## src/rtl/integral_window_builder.sv

```systemverilog
// Builds the integral image of one WIN x WIN raster-order window, one entry per accepted pixel,
// streaming (ii, row, col) out through a valid/ready output register.
module integral_window_builder #(
  parameter int unsigned WIN   = 20,
  parameter int unsigned PIX_W = 8,
  parameter int unsigned II_W  = 17
) (
  input  logic             CLK,
  input  logic             RESET,
  input  logic             start,
  input  logic [PIX_W-1:0] pix_in,
  input  logic             pix_valid,
  output logic             pix_ready,
  output logic [II_W-1:0]  integral_output,
  output logic [4:0]       address_i,
  output logic [4:0]       address_j,
  output logic             read_write,
  output logic             out_valid,
  input  logic             out_ready,
  output logic             done
);

  typedef enum logic [1:0] {StIdle, StLoad, StDone} state_e;

  localparam logic [4:0] LastIdx = 5'(WIN - 1);

  state_e state_q, state_d;

  logic [4:0]      i_q, j_q;
  logic            last_q;
  logic [II_W-1:0] rowsum_q;
  logic [II_W-1:0] row_buf_q [WIN];
  logic [II_W-1:0] ii_q;
  logic [4:0]      ai_q, aj_q;
  logic            ov_q;

  logic            pix_acc, last_hs;
  logic [II_W-1:0] rowsum_new, above, ii_new;

  always_comb begin
    pix_acc    = pix_valid && pix_ready;
    last_hs    = ov_q && out_ready && (ai_q == LastIdx) && (aj_q == LastIdx);
    rowsum_new = ((j_q == '0) ? '0 : rowsum_q) + II_W'(pix_in);
    // Row 0 has nothing above it; the buffer contents are ignored there.
    above      = (i_q == '0) ? '0 : row_buf_q[j_q];
    ii_new     = rowsum_new + above;
  end

  always_ff @(posedge CLK) begin
    if (RESET) state_q <= StIdle;
    else       state_q <= state_d;
  end

  always_comb begin
    state_d = state_q;
    unique case (state_q)
      StIdle:  if (start) state_d = StLoad;
      StLoad:  if (last_hs) state_d = StDone;
      StDone:  state_d = StIdle;
      default: state_d = StIdle;
    endcase
  end

  always_comb begin
    // last_q stops intake once the final entry is in the output register.
    pix_ready       = (state_q == StLoad) && !last_q && (!ov_q || out_ready);
    read_write      = (state_q != StIdle);
    done            = (state_q == StDone);
    out_valid       = ov_q;
    integral_output = ii_q;
    address_i       = ai_q;
    address_j       = aj_q;
  end

  always_ff @(posedge CLK) begin
    if (RESET) begin
      i_q      <= '0;
      j_q      <= '0;
      last_q   <= 1'b0;
      rowsum_q <= '0;
      ii_q     <= '0;
      ai_q     <= '0;
      aj_q     <= '0;
      ov_q     <= 1'b0;
      for (int k = 0; k < int'(WIN); k++) row_buf_q[k] <= '0;
    end else begin
      if (state_q == StIdle && start) begin
        i_q      <= '0;
        j_q      <= '0;
        last_q   <= 1'b0;
        rowsum_q <= '0;
      end else if (pix_acc) begin
        rowsum_q       <= rowsum_new;
        row_buf_q[j_q] <= ii_new;
        ii_q           <= ii_new;
        ai_q           <= i_q;
        aj_q           <= j_q;
        if (j_q == LastIdx) begin
          j_q <= '0;
          if (i_q == LastIdx) begin
            i_q    <= '0;
            last_q <= 1'b1;
          end else begin
            i_q <= i_q + 5'd1;
          end
        end else begin
          j_q <= j_q + 5'd1;
        end
      end

      if (pix_acc)                ov_q <= 1'b1;
      else if (ov_q && out_ready) ov_q <= 1'b0;
    end
  end

endmodule
```

## config.mk

```make
export PLATFORM = asap7
export DESIGN_NAME = integral_window_builder
export DESIGN_NICKNAME = d
export VERILOG_FILES = /design/src/rtl/integral_window_builder.sv
export SDC_FILE = /design/constraint.sdc
export NUM_CORES = 1
export LEC_CHECK = 0
export BUFFER_PORTS_ARGS = -buffer_cell BUFx4_ASAP7_75t_R
export CAP_MARGIN = 20
export CORE_MARGIN = 1
export CORE_UTILIZATION = 40
export CORNER = BC
export DETAILED_ROUTE_END_ITERATION = 8
export GPL_ROUTABILITY_DRIVEN = 0
export GPL_TIMING_DRIVEN = 0
export PLACE_DENSITY = 0.68
export SYNTH_ARGS = -nofsm -noshare
export SYNTH_HDL_FRONTEND = slang
export SYNTH_SLANG_ARGS = --single-unit
```

## constraint.sdc

```tcl
# times in ps, capacitances in fF
create_clock -name CLK -period 520 [get_ports CLK]
set_clock_uncertainty 15 [all_clocks]
set_input_delay 104 -clock CLK [delete_from_list [all_inputs] [get_ports CLK]]
set_output_delay 104 -clock CLK [all_outputs]
set_load 5 [all_outputs]
```

-- Yosys cells after proc, flatten, opt, wreduce, memory -nomap -nowiden
Memories as Yosys holds them, arrays and structs flattened. A register that Yosys moved wholly into a read port is not among the register bits.
Index checks and enable logic that the tools add are counted.
W data, S select, Z words.
- register bits: 58
- memory bits (writable): 340
- input bits: 13
- output and inout port bits: 31
- word-level logic and storage cells: 64
- memories: 1
- memory list (name ; depth ; bits a word ; read ports ; clocked after Yosys merged registers in ; wr ports ; RTL line ; RTL):
    row_buf_q ; 20 ; 17 ; 1 ; 1 ; 20 ; 32 ; logic [II_W-1:0] row_buf_q [WIN];
- $add $sub $neg: 4
- eq/ne operators: 8
- multiplexer cells: 20
- bitwise operators: 1
- reduce and logical (&&, ||, !) cells: 21
- operators with widths (operator ; number):
    $mux W17 ; 3
    $mux W5 ; 5
    $eq A5 B5 Y1 const B ; 4
    $add A17 B17 Y17 ; 1
    $add A17 B8 Y17 ; 1
    $reduce_or A17 Y1 ; 1
    $add A5 B1 Y5 const B ; 2
    $logic_not A5 Y1 ; 2
    $mux W1 ; 9
    $logic_and A1 B1 Y1 ; 7
    $reduce_and A2 Y1 ; 3
    $mux W2 ; 2
    $ne A2 B2 Y1 const B ; 2
    $pmux W2 S2 ; 1
    $reduce_bool A2 Y1 ; 2
    $reduce_and A3 Y1 ; 1
    $eq A2 B1 Y1 const B ; 1
    $eq A2 B2 Y1 const B ; 1
    $logic_not A1 Y1 ; 2
    $logic_not A2 Y1 ; 1
    $reduce_or A2 Y1 ; 1
    $logic_or A1 B1 Y1 ; 1
    $not A1 Y1 ; 1

-- Logic depth before layout (Yosys ltp)
Gate-level depths: netlist of the first run.
- word-level depth: 10
- depth in mapped cells: 22
- depth with buffers taken out: 15

-- Worst setup path after synthesis of the first run
No wires, ideal clock.
- path type: register -> register
- start: reg j_q[2]
- end: mem row_buf_q[26][16]
- setup time: 15.1 ps
- data arrival time: 499.0 ps
- data required time: 489.9 ps
- slack: -9.1 ps
- stages on the path, launching flop included: 22
- clock period less this slack: 529.1 ps
- cells stage by stage: DFFHQNx1 > BUFx6f > AND5x2 > BUFx6f > BUFx4f > BUFx3 > OR3x1 > FAx1 > INVx1 > AO221x1 > AO21x1 > AO221x1 > BUFx6f > OAI21x1 > XNOR2x2 > XNOR2x2 > OR4x1 > AO211x2 > AND3x2 > XNOR2x1 > BUFx6f > OA21x2
- RTL lines (element ; RTL line ; RTL):
    start: declaration ; 29 ; logic [4:0] i_q, j_q;
    start signal: assignment ; 107 ; j_q <= j_q + 5'd1;
    end: declaration ; 32 ;

==> flow_summary.json, run 1 <==
{
  "max_freq_ghz": 1.927,
  "critPathCaptureType": "register",
  "antenna_cells": 0,
  "grt-ovfl-total": 0,
  "drive_gt1_share_pct": 33.72,
  "crit_chain": "INVx1 -> BUFx2 -> BUFx2 -> BUFx2 -> OA211x2 -> OR3x1 -> NAND3x1 -> AO31x2 -> OA211x2 -> NOR2x1 -> AO32x1 -> AO21x2 -> AO221x1 -> XNOR2x2 -> BUFx4f -> OA21x2",
  "slowest_stage": "DFFHQNx2",
  "htreeDepth": 2,
  "critical_path_class": "register to register",
  "maxSlewHeadroom_pct": 69.62,
  "cts-root-buf": "BUFx8",
  "p_leak_nw": 378.5,
  "dp_hpwl_um": 11860,
  "synth_nets": 3770,
  "final-setup-viol-count": 0,
  "hp-class": "register to register",
  "cp_common_cell": "BUFx2",
  "cts_tree": "built",
  "status": "complete, no violations",
  "cts_sinks": 607,
  "syn_inst": 3755,
  "cp_max_fo": 10,
  "yosysSeqAreaShare_pct": 38.58,
  "core-area_mm2": 0.001141,
  "fin_crit_ps": 518.9,
  "clk_pin_slew_ps": 15,
  "layout.nets": 3875,
  "min_period_over_period_pct": 99.80,
  "via_count": 37858,
  "final_cell_mix": "DFFHQNx1, INVx1, NAND2x1, AO21x1, OA21x2",
  "cp-start-kind": "register",
  "synthesis.area_um2": 458.8,
  "seq_area_um2": 177.0,
  "synthFlopType": "DFFHQNx1",
  "cts_buffers": 34,
  "ant_nets": 0,
  "finalNonFillerCells": 4198,
  "syn_area_per_cell_um2": 0.1222,
  "first_pass_iters": 6,
  "wl_um": 16670,
  "port_buffers": 39,
  "die-area_mm2": 0.001287,
  "fp.dieH_um": 35.87,
  "drc_errors": 0,
  "yosysWarnings": 1,
  "async_reset_ff_share_pct": 0,
  "arrival_ps": 567,
  "grt_pass1_vias": 30363,
  "cpPeakStageDelay_ps": 58,
  "drtIter0Drc": 1031,
  "die_x_um": 35.87,
  "rsz0062_at_grt": "yes",
  "via_per_inst": 9.018,
  "final_area_um2": 494.2,
  "p_per_area_mw_per_mm2": 7197,
  "clock_path_buffers": 3,
  "ir_drop_mv": 3.146,
  "io_pins": 44,
  "fillerInstances": 5663,
  "fin_setup_tns_ps": 0,
  "worst_ep_required_time_ps": 568,
  "fin_hold_ws_ps": 27.09,
  "maxCapViolCount": 0,
  "wire_per_inst_um": 3.970,
  "ys_ff_latch": 607,
  "yosysUniqueCellTypes": 51,
  "area_delta_synth_final_pct": 7.702,
  "tightestPinTransition_ps": 97.22,
  "grtUsageTotal_pct": 15.05,
  "initial_core_util_pct": 40.22,
  "grt_pass1_wl_um": 22120,
  "num_rows": 125,
  "final_common_cell": "DFFHQNx1",
  "grt_max_degree": 27,
  "finalCoreUtilization_pct": 43.32,
  "multi_input_area_um2": 235.9,
  "slew_violations": 0,
  "place_area_um2": 472.1,
  "clk_latency_ps": 78,
  "hold_viol": 0,
  "dp.cells": 4107
}
==> path summary, 6_finish.rpt <==
kind         depth (start not counted)  slack, ps                           to                     from
max                                 16          1  row_buf_q[27][13]$_DFFE_PP_                 register
min reg2reg                          1         27      state_q[0]$_SDFFE_PP0P_  state_q[1]$_SDFFE_PP0P_
min                                  1         27      state_q[0]$_SDFFE_PP0P_  state_q[1]$_SDFFE_PP0P_
max reg2reg                         16          1  row_buf_q[27][13]$_DFFE_PP_                 register
==> area by class of cell <==
type,count,share of cell area [%]
Buffer,318,5.564
Tap cell,313,1.847
Inverter,458,4.068
Timing Repair Buffer,78,1.531
Multi-Input combinational cell,2363,47.73
Clock inverter,9,0.2921
Clock buffer,52,3.148
Sequential cell,607,35.82
==> layer usage <==
metal	vias to the layer above	part of all wire, %	global-route usage (%)	wire (um)
M5	44	4.3	4.135	717
M7	-	0.042	0.06072	7
M2	20707	33	32.97	5420
M1	12823	-	-	-
M4	461	17	7.591	2899
M3	3821	45	29.01	7559
M6	2	0.38	0.2045	64
==> synthesized netlist by cell type, types with 40 or more instances <==
| library cell | n | share of area, % |
|---|---|---|
| DFFHQNx1 | 607 | 39 |
| INVx1 | 454 | 4.3 |
| NAND2x1 | 416 | 7.9 |
| AO21x1 | 382 | 7.3 |
| OA21x2 | 312 | 6.9 |
| OA211x2 | 267 | 6.8 |
| BUFx2 | 265 | 4.2 |
| OR3x1 | 262 | 5.0 |
| OAI21x1 | 164 | 4.2 |
| AND2x2 | 122 | 2.3 |
| AND3x1 | 81 | 1.5 |
| NOR2x1 | 71 | 1.4 |
| OR2x2 | 45 | 0.86 |
| OR4x1 | 40 | 0.89 |
==> metrics by stage <==
stage | setup slack, ps | power [W]
final | 1.063 | 0.003557
after global routing | -2.460 | 0.003586
after CTS | 0.6577 | 0.003533
after detailed placement | -60.57 | 0.002037
after global placement | -59.90 | 0.002037
after floorplan | 2.504 | 0.001979
==> where the power goes <==
| group | internal [W] | switching (W) |
|---|---|---|
| Sequential | 0.00177 | 0.00000582 |
| Clock | 0.000869 | 0.000703 |
| Combinational | 0.0000742 | 0.000138 |
| Total | 0.00271 | 0.000846 |
==> timing repair <==
| item | CTS | global route |
|---|---|---|
| pin swaps | 11 | 19 |
| hold buffers | 0 | 0 |
| gates resized for setup | 33 | 40 |
| setup endpoints to repair | 298 | 209 |
| cloned | 4 | 3 |
| setup buffers | 19 | 14 |
==> state kept, by name (all words and copies together) (netlist names), named ones only <==
register / count
address_j: 5
rowsum_q: 17
out_valid: 1
i_q: 5
address_i: 5
j_q: 5
state_q: 2
integral_output: 17
last_q: 1
row_buf_q: 544
==> critical path: cells and delay by family (launching register included) <==
| kind | cells | cell delay [ps] |
|---|---|---|
| compound gates | 7 | 183 |
| xor+xnor | 1 | 31 |
| buf+inv | 5 | 126 |
| flops | 1 | 58 |
| simple gates | 3 | 62 |
==> logic make-up (layout without fill, tap and decap cells) <==
family,Yosys count,count (layout),share of synthesized area [%]
buffers and inverters,785,915,10.10
flip-flops,607,607,38.58
AND/OR/NAND/NOR,1072,1072,20.83
AO/OA/AOI/OAI,1230,1230,28.37
adder cells (fa/ha/maj),7,7,0.2320
XOR/XNOR,54,54,1.897
Power figures use the tool's default switching activity.
==> run 2, diff against run 1 <==
--- a/config.mk
+++ b/config.mk
@@ -14,6 +14,7 @@
 export GPL_ROUTABILITY_DRIVEN = 0
 export GPL_TIMING_DRIVEN = 0
 export PLACE_DENSITY = 0.68
+export SETUP_SLACK_MARGIN = 40.0
 export SYNTH_ARGS = -nofsm -noshare
 export SYNTH_HDL_FRONTEND = slang
 export SYNTH_SLANG_ARGS = --single-unit
==> run 2 against run 1 <==
  * The run now ends with negative setup slack unresolved
  * Total power decreased by 5.5%
  * Non-clock buffer count increased by 68
  * Combinational power increased by 8%
  * Cell area increased by 1.9%
  * Sequential power about the same
  * Core utilization increased by 0.81 points
  * Setup slack got worse by 14 ps
  * Critical path depth increased by 5
  * Sequential share of layout area decreased by 0.66 points
  * Worst hold slack improved by 1.3 ps
  * First-iteration DRC count increased by 9.8%
  * Largest cell class unchanged
==> flow_summary.json, run 2 (synthesis results as in run 1) <==
{
  "status": "finished with violations",
  "violations": "negative setup slack",
  "htreeDepth": 2,
  "grt_pass1_vias": 30631,
  "fp.dieH_um": 35.87,
  "ant_nets": 0,
  "antenna_cells": 0,
  "grtUsageTotal_pct": 15.70,
  "drtIter0Drc": 1132,
  "finalNonFillerCells": 4267,
  "place_ws_ps": -50.08,
  "multi_input_area_um2": 236.5,
  "top_register": "row_buf_q",
  "cts_sinks": 607,
  "seq_area_um2": 177.0,
  "min_period_over_period_pct": 102.5,
  "slowest_stage": "DFFHQNx1",
  "cts_tree": "built",
  "cts-root-buf": "BUFx8",
  "maxCapViolCount": 0,
  "tightestPinTransition_ps": 97.41,
  "p_leak_nw": 393.3,
  "hold_viol": 0,
  "num_rows": 125,
  "dp_hpwl_um": 11890,
  "cts_buffers": 34,
  "layout.nets": 3947,
  "arrival_ps": 585,
  "hp-class": "register to register",
  "wl_um": 17420,
  "via_count": 38466,
  "grt-ovfl-total": 0,
  "cpPeakStageDelay_ps": 39,
  "via_per_inst": 9.015,
  "wire_per_inst_um": 4.083,
  "cp_max_fo": 5,
  "critical_path_class": "register to register",
  "crit_chain": "BUFx6f -> AND5x2 -> BUFx6f -> BUFx12f -> BUFx12f -> OR3x1 -> FAx1 -> INVx1 -> AO221x1 -> AO21x2 -> AO221x1 -> BUFx6f -> OA211x2 -> OR3x2 -> XOR2x2 -> AND2x4 -> AND3x1 -> AO211x2 -> XNOR2x2 -> BUFx6f -> OA21x2",
  "cts.hold.buffers_added": 0,
  "setup_ws_ps": -12.93,
  "maxSlewHeadroom_pct": 69.56,
  "first_pass_iters": 5,
  "initial_core_util_pct": 40.22,
  "die-area_mm2": 0.001287,
  "io_pins": 44,
  "final_common_cell": "DFFHQNx1",
  "fillerInstances": 5638,
  "core-area_mm2": 0.001141,
  "fin_crit_ps": 532.9,
  "clk_latency_ps": 77,
  "p_per_area_mw_per_mm2": 6675,
  "final_cell_mix": "DFFHQNx1, INVx1, NAND2x1, AO21x1, OA21x2",
  "die_x_um": 35.87,
  "rsz0062_at_grt": "yes",
  "max_freq_ghz": 1.876,
  "cp_common_cell": "BUFx6f",
  "ir_drop_mv": 3.225,
  "clk_pin_slew_ps": 14,
  "dp.cells": 4107,
  "port_buffers": 39,
  "grt_max_degree": 26,
  "drive_gt1_share_pct": 34.88,
  "area_delta_synth_final_pct": 9.720,
  "cp-start-kind": "register",
  "drc_errors": 0,
  "largest_register_ffs": 544,
  "slew_violations": 0,
  "grt_pass1_wl_um": 22830,
  "worst_ep_required_time_ps": 572,
  "clock_path_buffers": 3,
  "critPathCaptureType": "register",
  "final-setup-viol-count": 123
}
-- run 2: critical path: cells and delay by family (launching register included) --
family | cells | cell delay (ps)
buffers and inverters | 7 | 111
and+or+nand+nor | 5 | 113
DFF | 1 | 39
AOI/OAI and AO/OA | 6 | 136
xor gates and xnor gates | 2 | 69
adders and majority gates | 1 | 26
-- run 2: path summary, 6_finish.rpt --
check / startpoint / endpoint / slack (ps) / depth (start not counted)
worst min-delay path: row_buf_q[1][14]$_SDFFCE_PN0P_ / row_buf_q[1][14]$_SDFFCE_PN0P_ / 28 / 2
worst max-delay path: j_q[4]$_SDFFE_PP0P_ / integral_output[15]$_SDFFE_PP0P_ / -13 / 21
worst max register to register: j_q[4]$_SDFFE_PP0P_ / integral_output[15]$_SDFFE_PP0P_ / -13 / 21
worst min register to register: row_buf_q[1][14]$_SDFFCE_PN0P_ / row_buf_q[1][14]$_SDFFCE_PN0P_ / 28 / 2
-- run 2: repair_timing --
action	in CTS	in global routing
pin swaps	51	28
setup buffers	60	9
gates cloned	31	2
gates resized for setup	156	34
endpoints found under the setup margin	422	383
-- run 2: cell type report --
class	instances	share of cell area, %
Multi-Input combinational cell	2367	46.98
Tap cell	313	1.813
Timing Repair Buffer	137	3.191
Sequential cell	607	35.16
Clock buffer	53	2.560
Clock inverter	5	0.1535
Inverter	458	3.997
Buffer	327	6.142
-- run 2: metrics by stage --
stage	hold WS (ps)	power, W	instance area (um^2)	TNS [ps]	utilization (%)
2_1_floorplan	26.77	0.001980	460.3	0	-
3_3_place_gp	27.62	0.002039	473.5	-7094	41.50
3_5_place_dp	27.56	0.002039	473.5	-7283	41.50
4_1_cts	28.20	0.003333	500.6	-35.14	43.87
5_1_grt	29.20	0.003390	503.4	-1486	44.13
6_report	28.37	0.003360	503.4	-647.6	44.13
-- run 2: where the power goes --
| group | internal (W) | total (W) | switching [W] |
|---|---|---|---|
| logic | 0.0000855 | 0.000229 | 0.000143 |
| clock network | 0.000688 | 0.00136 | 0.000669 |
| registers | 0.00177 | 0.00177 | 0.00000579 |
| total | 0.00254 | 0.00336 | 0.000818 |
-- run 2: layer usage --
metal  global-route usage, %  wire (um)
M2                     33.61       5441
M3                     29.84       7775
M4                     8.896       3300
M5                     4.549        793
M6                    0.5356         99
M7                         0         11
==> run 3, diff against run 2 <==
--- a/config.mk
+++ b/config.mk
@@ -8,12 +8,12 @@
 export BUFFER_PORTS_ARGS = -buffer_cell BUFx4_ASAP7_75t_R
 export CAP_MARGIN = 20
 export CORE_MARGIN = 1
-export CORE_UTILIZATION = 40
+export CORE_UTILIZATION = 35
 export CORNER = BC
 export DETAILED_ROUTE_END_ITERATION = 8
 export GPL_ROUTABILITY_DRIVEN = 0
 export GPL_TIMING_DRIVEN = 0
-export PLACE_DENSITY = 0.68
+export PLACE_DENSITY = 0.63
 export SETUP_SLACK_MARGIN = 40.0
 export SYNTH_ARGS = -nofsm -noshare
 export SYNTH_HDL_FRONTEND = slang
==> run 3 against run 2 <==
  * The flow still finishes with violations (negative setup slack)
  * Critical endpoint is now row_buf_q[9][12]$_SDFFCE_PN0P_
  * Combinational power increased by 2%
  * Largest cell class unchanged
  * Cell area increased by 0.56%
  * Setup slack lost 6.6 ps
  * Critical path depth shrank 1
==> flow_summary.json, run 3 (synthesis results as in run 1) <==
{
  "status": "finished with violations",
  "core-area_mm2": 0.001299,
  "die_x_um": 38.21,
  "crit_chain": "INVx1 -> BUFx2 -> AND2x2 -> BUFx2 -> OA211x2 -> OR4x1 -> AND4x2 -> AND2x2 -> FAx1 -> INVx1 -> OA211x2 -> OAI22x1 -> AOI211x1 -> AO221x2 -> AO21x1 -> XNOR2x2 -> BUFx3 -> BUFx6f -> BUFx12f -> OA21x2",
  "cts_buffers": 31,
  "die-area_mm2": 0.001460,
  "dp.cells": 4127,
  "maxCapViolCount": 0,
  "largest_register_ffs": 544,
  "setup_ws_ps": -19.49,
  "slowest_stage": "DFFHQNx2",
  "initial_core_util_pct": 35.32,
  "drc_errors": 0,
  "grtUsageTotal_pct": 13.92,
  "cts-root-buf": "BUFx8",
  "cts_tree": "built",
  "wl_um": 17950,
  "drtIter0Drc": 1062,
  "grt_pass1_vias": 30652,
  "place_ws_ps": -51.97,
  "top_register": "row_buf_q",
  "clk_pin_slew_ps": 17,
  "grt_max_degree": 26,
  "min_period_over_period_pct": 103.7,
  "grt-ovfl-total": 0,
  "ir_drop_mv": 3.433,
  "layout.nets": 3955,
  "fin_crit_ps": 539.5,
  "via_per_inst": 8.937,
  "first_pass_iters": 4,
  "hold-path-endpoint": "row_buf_q[12][14]$_SDFFCE_PN0P_",
  "slew_violations": 0,
  "wire_per_inst_um": 4.181,
  "maxSlewHeadroom_pct": 68.58,
  "port_buffers": 39,
  "antenna_cells": 0,
  "ant_nets": 0,
  "tightestPinTransition_ps": 100.5,
  "cpPeakStageDelay_ps": 57,
  "hp-start": "row_buf_q[12][14]$_SDFFCE_PN0P_",
  "num_rows": 133,
  "final_cell_mix": "DFFHQNx1, INVx1, NAND2x1, AO21x1, OA21x2",
  "drive_gt1_share_pct": 34.99,
  "htreeDepth": 1,
  "hold_viol": 0,
  "area_delta_synth_final_pct": 10.34,
  "dp_hpwl_um": 12320,
  "via_count": 38377,
  "worst_ep_required_time_ps": 576,
  "cts_sinks": 607,
  "reg2reg_slack_ps": -19,
  "p_per_area_mw_per_mm2": 6627,
  "final-setup-viol-count": 149,
  "violations": "negative setup slack",
  "grt_pass1_wl_um": 23360,
  "critPathCaptureType": "register",
  "critical_path_class": "register to register",
  "cp-start-kind": "register",
  "cp_max_fo": 10,
  "p_leak_nw": 397.2,
  "hold_depth": 2,
  "fp.dieH_um": 38.21,
  "finalNonFillerCells": 4294,
  "r2r_cells": 20,
  "arrival_ps": 596,
  "final_common_cell": "DFFHQNx1",
  "clk_latency_ps": 87,
  "fin_hold_ws_ps": 28.49,
  "io_pins": 44,
  "rsz0062_at_grt": "yes",
  "clock_path_buffers": 3,
  "hp-class": "register to register",
  "max_freq_ghz": 1.854,
  "reg2reg_to": "row_buf_q[9][12]$_SDFFCE_PN0P_"
}
-- run 3: cell count changes in the layout (fill, tap and decap cells not counted), moves of 4 or more --
cell,before,now
XNOR2x1,6,2
BUFx12,2,7
BUFx4f,18,25
BUFx12f,27,36
BUFx3,82,73
BUFx6f,73,79
-- run 3: worst max-delay path: cells and delay by family, from the launching register on --
family	cells	cell delay [ps]
AO/OA/AOI/OAI	7	172
XOR/XNOR	1	30
flip-flops	1	57
AND/OR/NAND/NOR	4	97
buffers and inverters	7	125
adder cells (fa/ha/maj)	1	16
-- run 3: metal layers --
| metal | part of all wire, % | wire length [um] | GRT usage [%] |
|---|---|---|---|
| M7 | 0.11 | 20 | 0.1357 |
| M2 | 33 | 5971 | 30.55 |
| M5 | 3.6 | 647 | 3.158 |
| M4 | 18 | 3168 | 7.860 |
| M3 | 45 | 8106 | 26.64 |
| M6 | 0.21 | 37 | 0.1216 |
-- run 3: where the power goes --
group	internal [W]	leakage [nW]	total, W	switching, W
clock network	0.000691	12.7	0.00135	0.000660
registers	0.00176	94.7	0.00177	0.00000584
logic	0.0000879	290	0.000234	0.000145
-- run 3: how the worst max path moves through the flow --
| stage | end | slack (ps) | depth (start not counted) |
|---|---|---|---|
| 2_1_floorplan | row_buf_q[10][15]$_SDFFCE_PN0P_ | 13 | 21 |
| 3_3_place_gp | row_buf_q[26][16]$_DFFE_PP_ | -53 | 21 |
| 3_5_place_dp | row_buf_q[26][16]$_DFFE_PP_ | -52 | 21 |
| 4_1_cts | row_buf_q[3][15]$_SDFFCE_PN0P_ | -10 | 21 |
| 5_1_grt | integral_output[15]$_SDFFE_PP0P_ | -20 | 21 |
| 6_report | row_buf_q[9][12]$_SDFFCE_PN0P_ | -19 | 20 |
-- run 3: per-stage QoR --
step | power, W | instance area [um^2] | TNS, ps | utilization (%)
after floorplan | 0.001980 | 460.3 | 0 | -
after global placement | 0.002040 | 474.0 | -8013 | 36.49
after detailed placement | 0.002041 | 474.0 | -7588 | 36.49
after CTS | 0.003327 | 501.1 | -395.7 | 38.57
after global routing | 0.003384 | 506.3 | -2109 | 38.97
final | 0.003355 | 506.3 | -1132 | 38.97
-- run 3: layout make-up --
type | count | area (um^2)
buffer | 327 | 31.41
clock buffer | 50 | 12.73
clock inverter | 4 | 0.5395
fill | 6256 | 792.9
inverter | 458 | 20.12
multi-input combinational | 2363 | 235.7
sequential | 607 | 177.0
tap | 333 | 9.710
timing repair buffer | 152 | 19.04
-- run 3: timing repair --
item	in CTS	in global routing
setup buffers	59	23
pin swaps	53	30
resized for setup	161	60
gates cloned	26	5
hold buffers	0	0
setup endpoints to repair	409	382
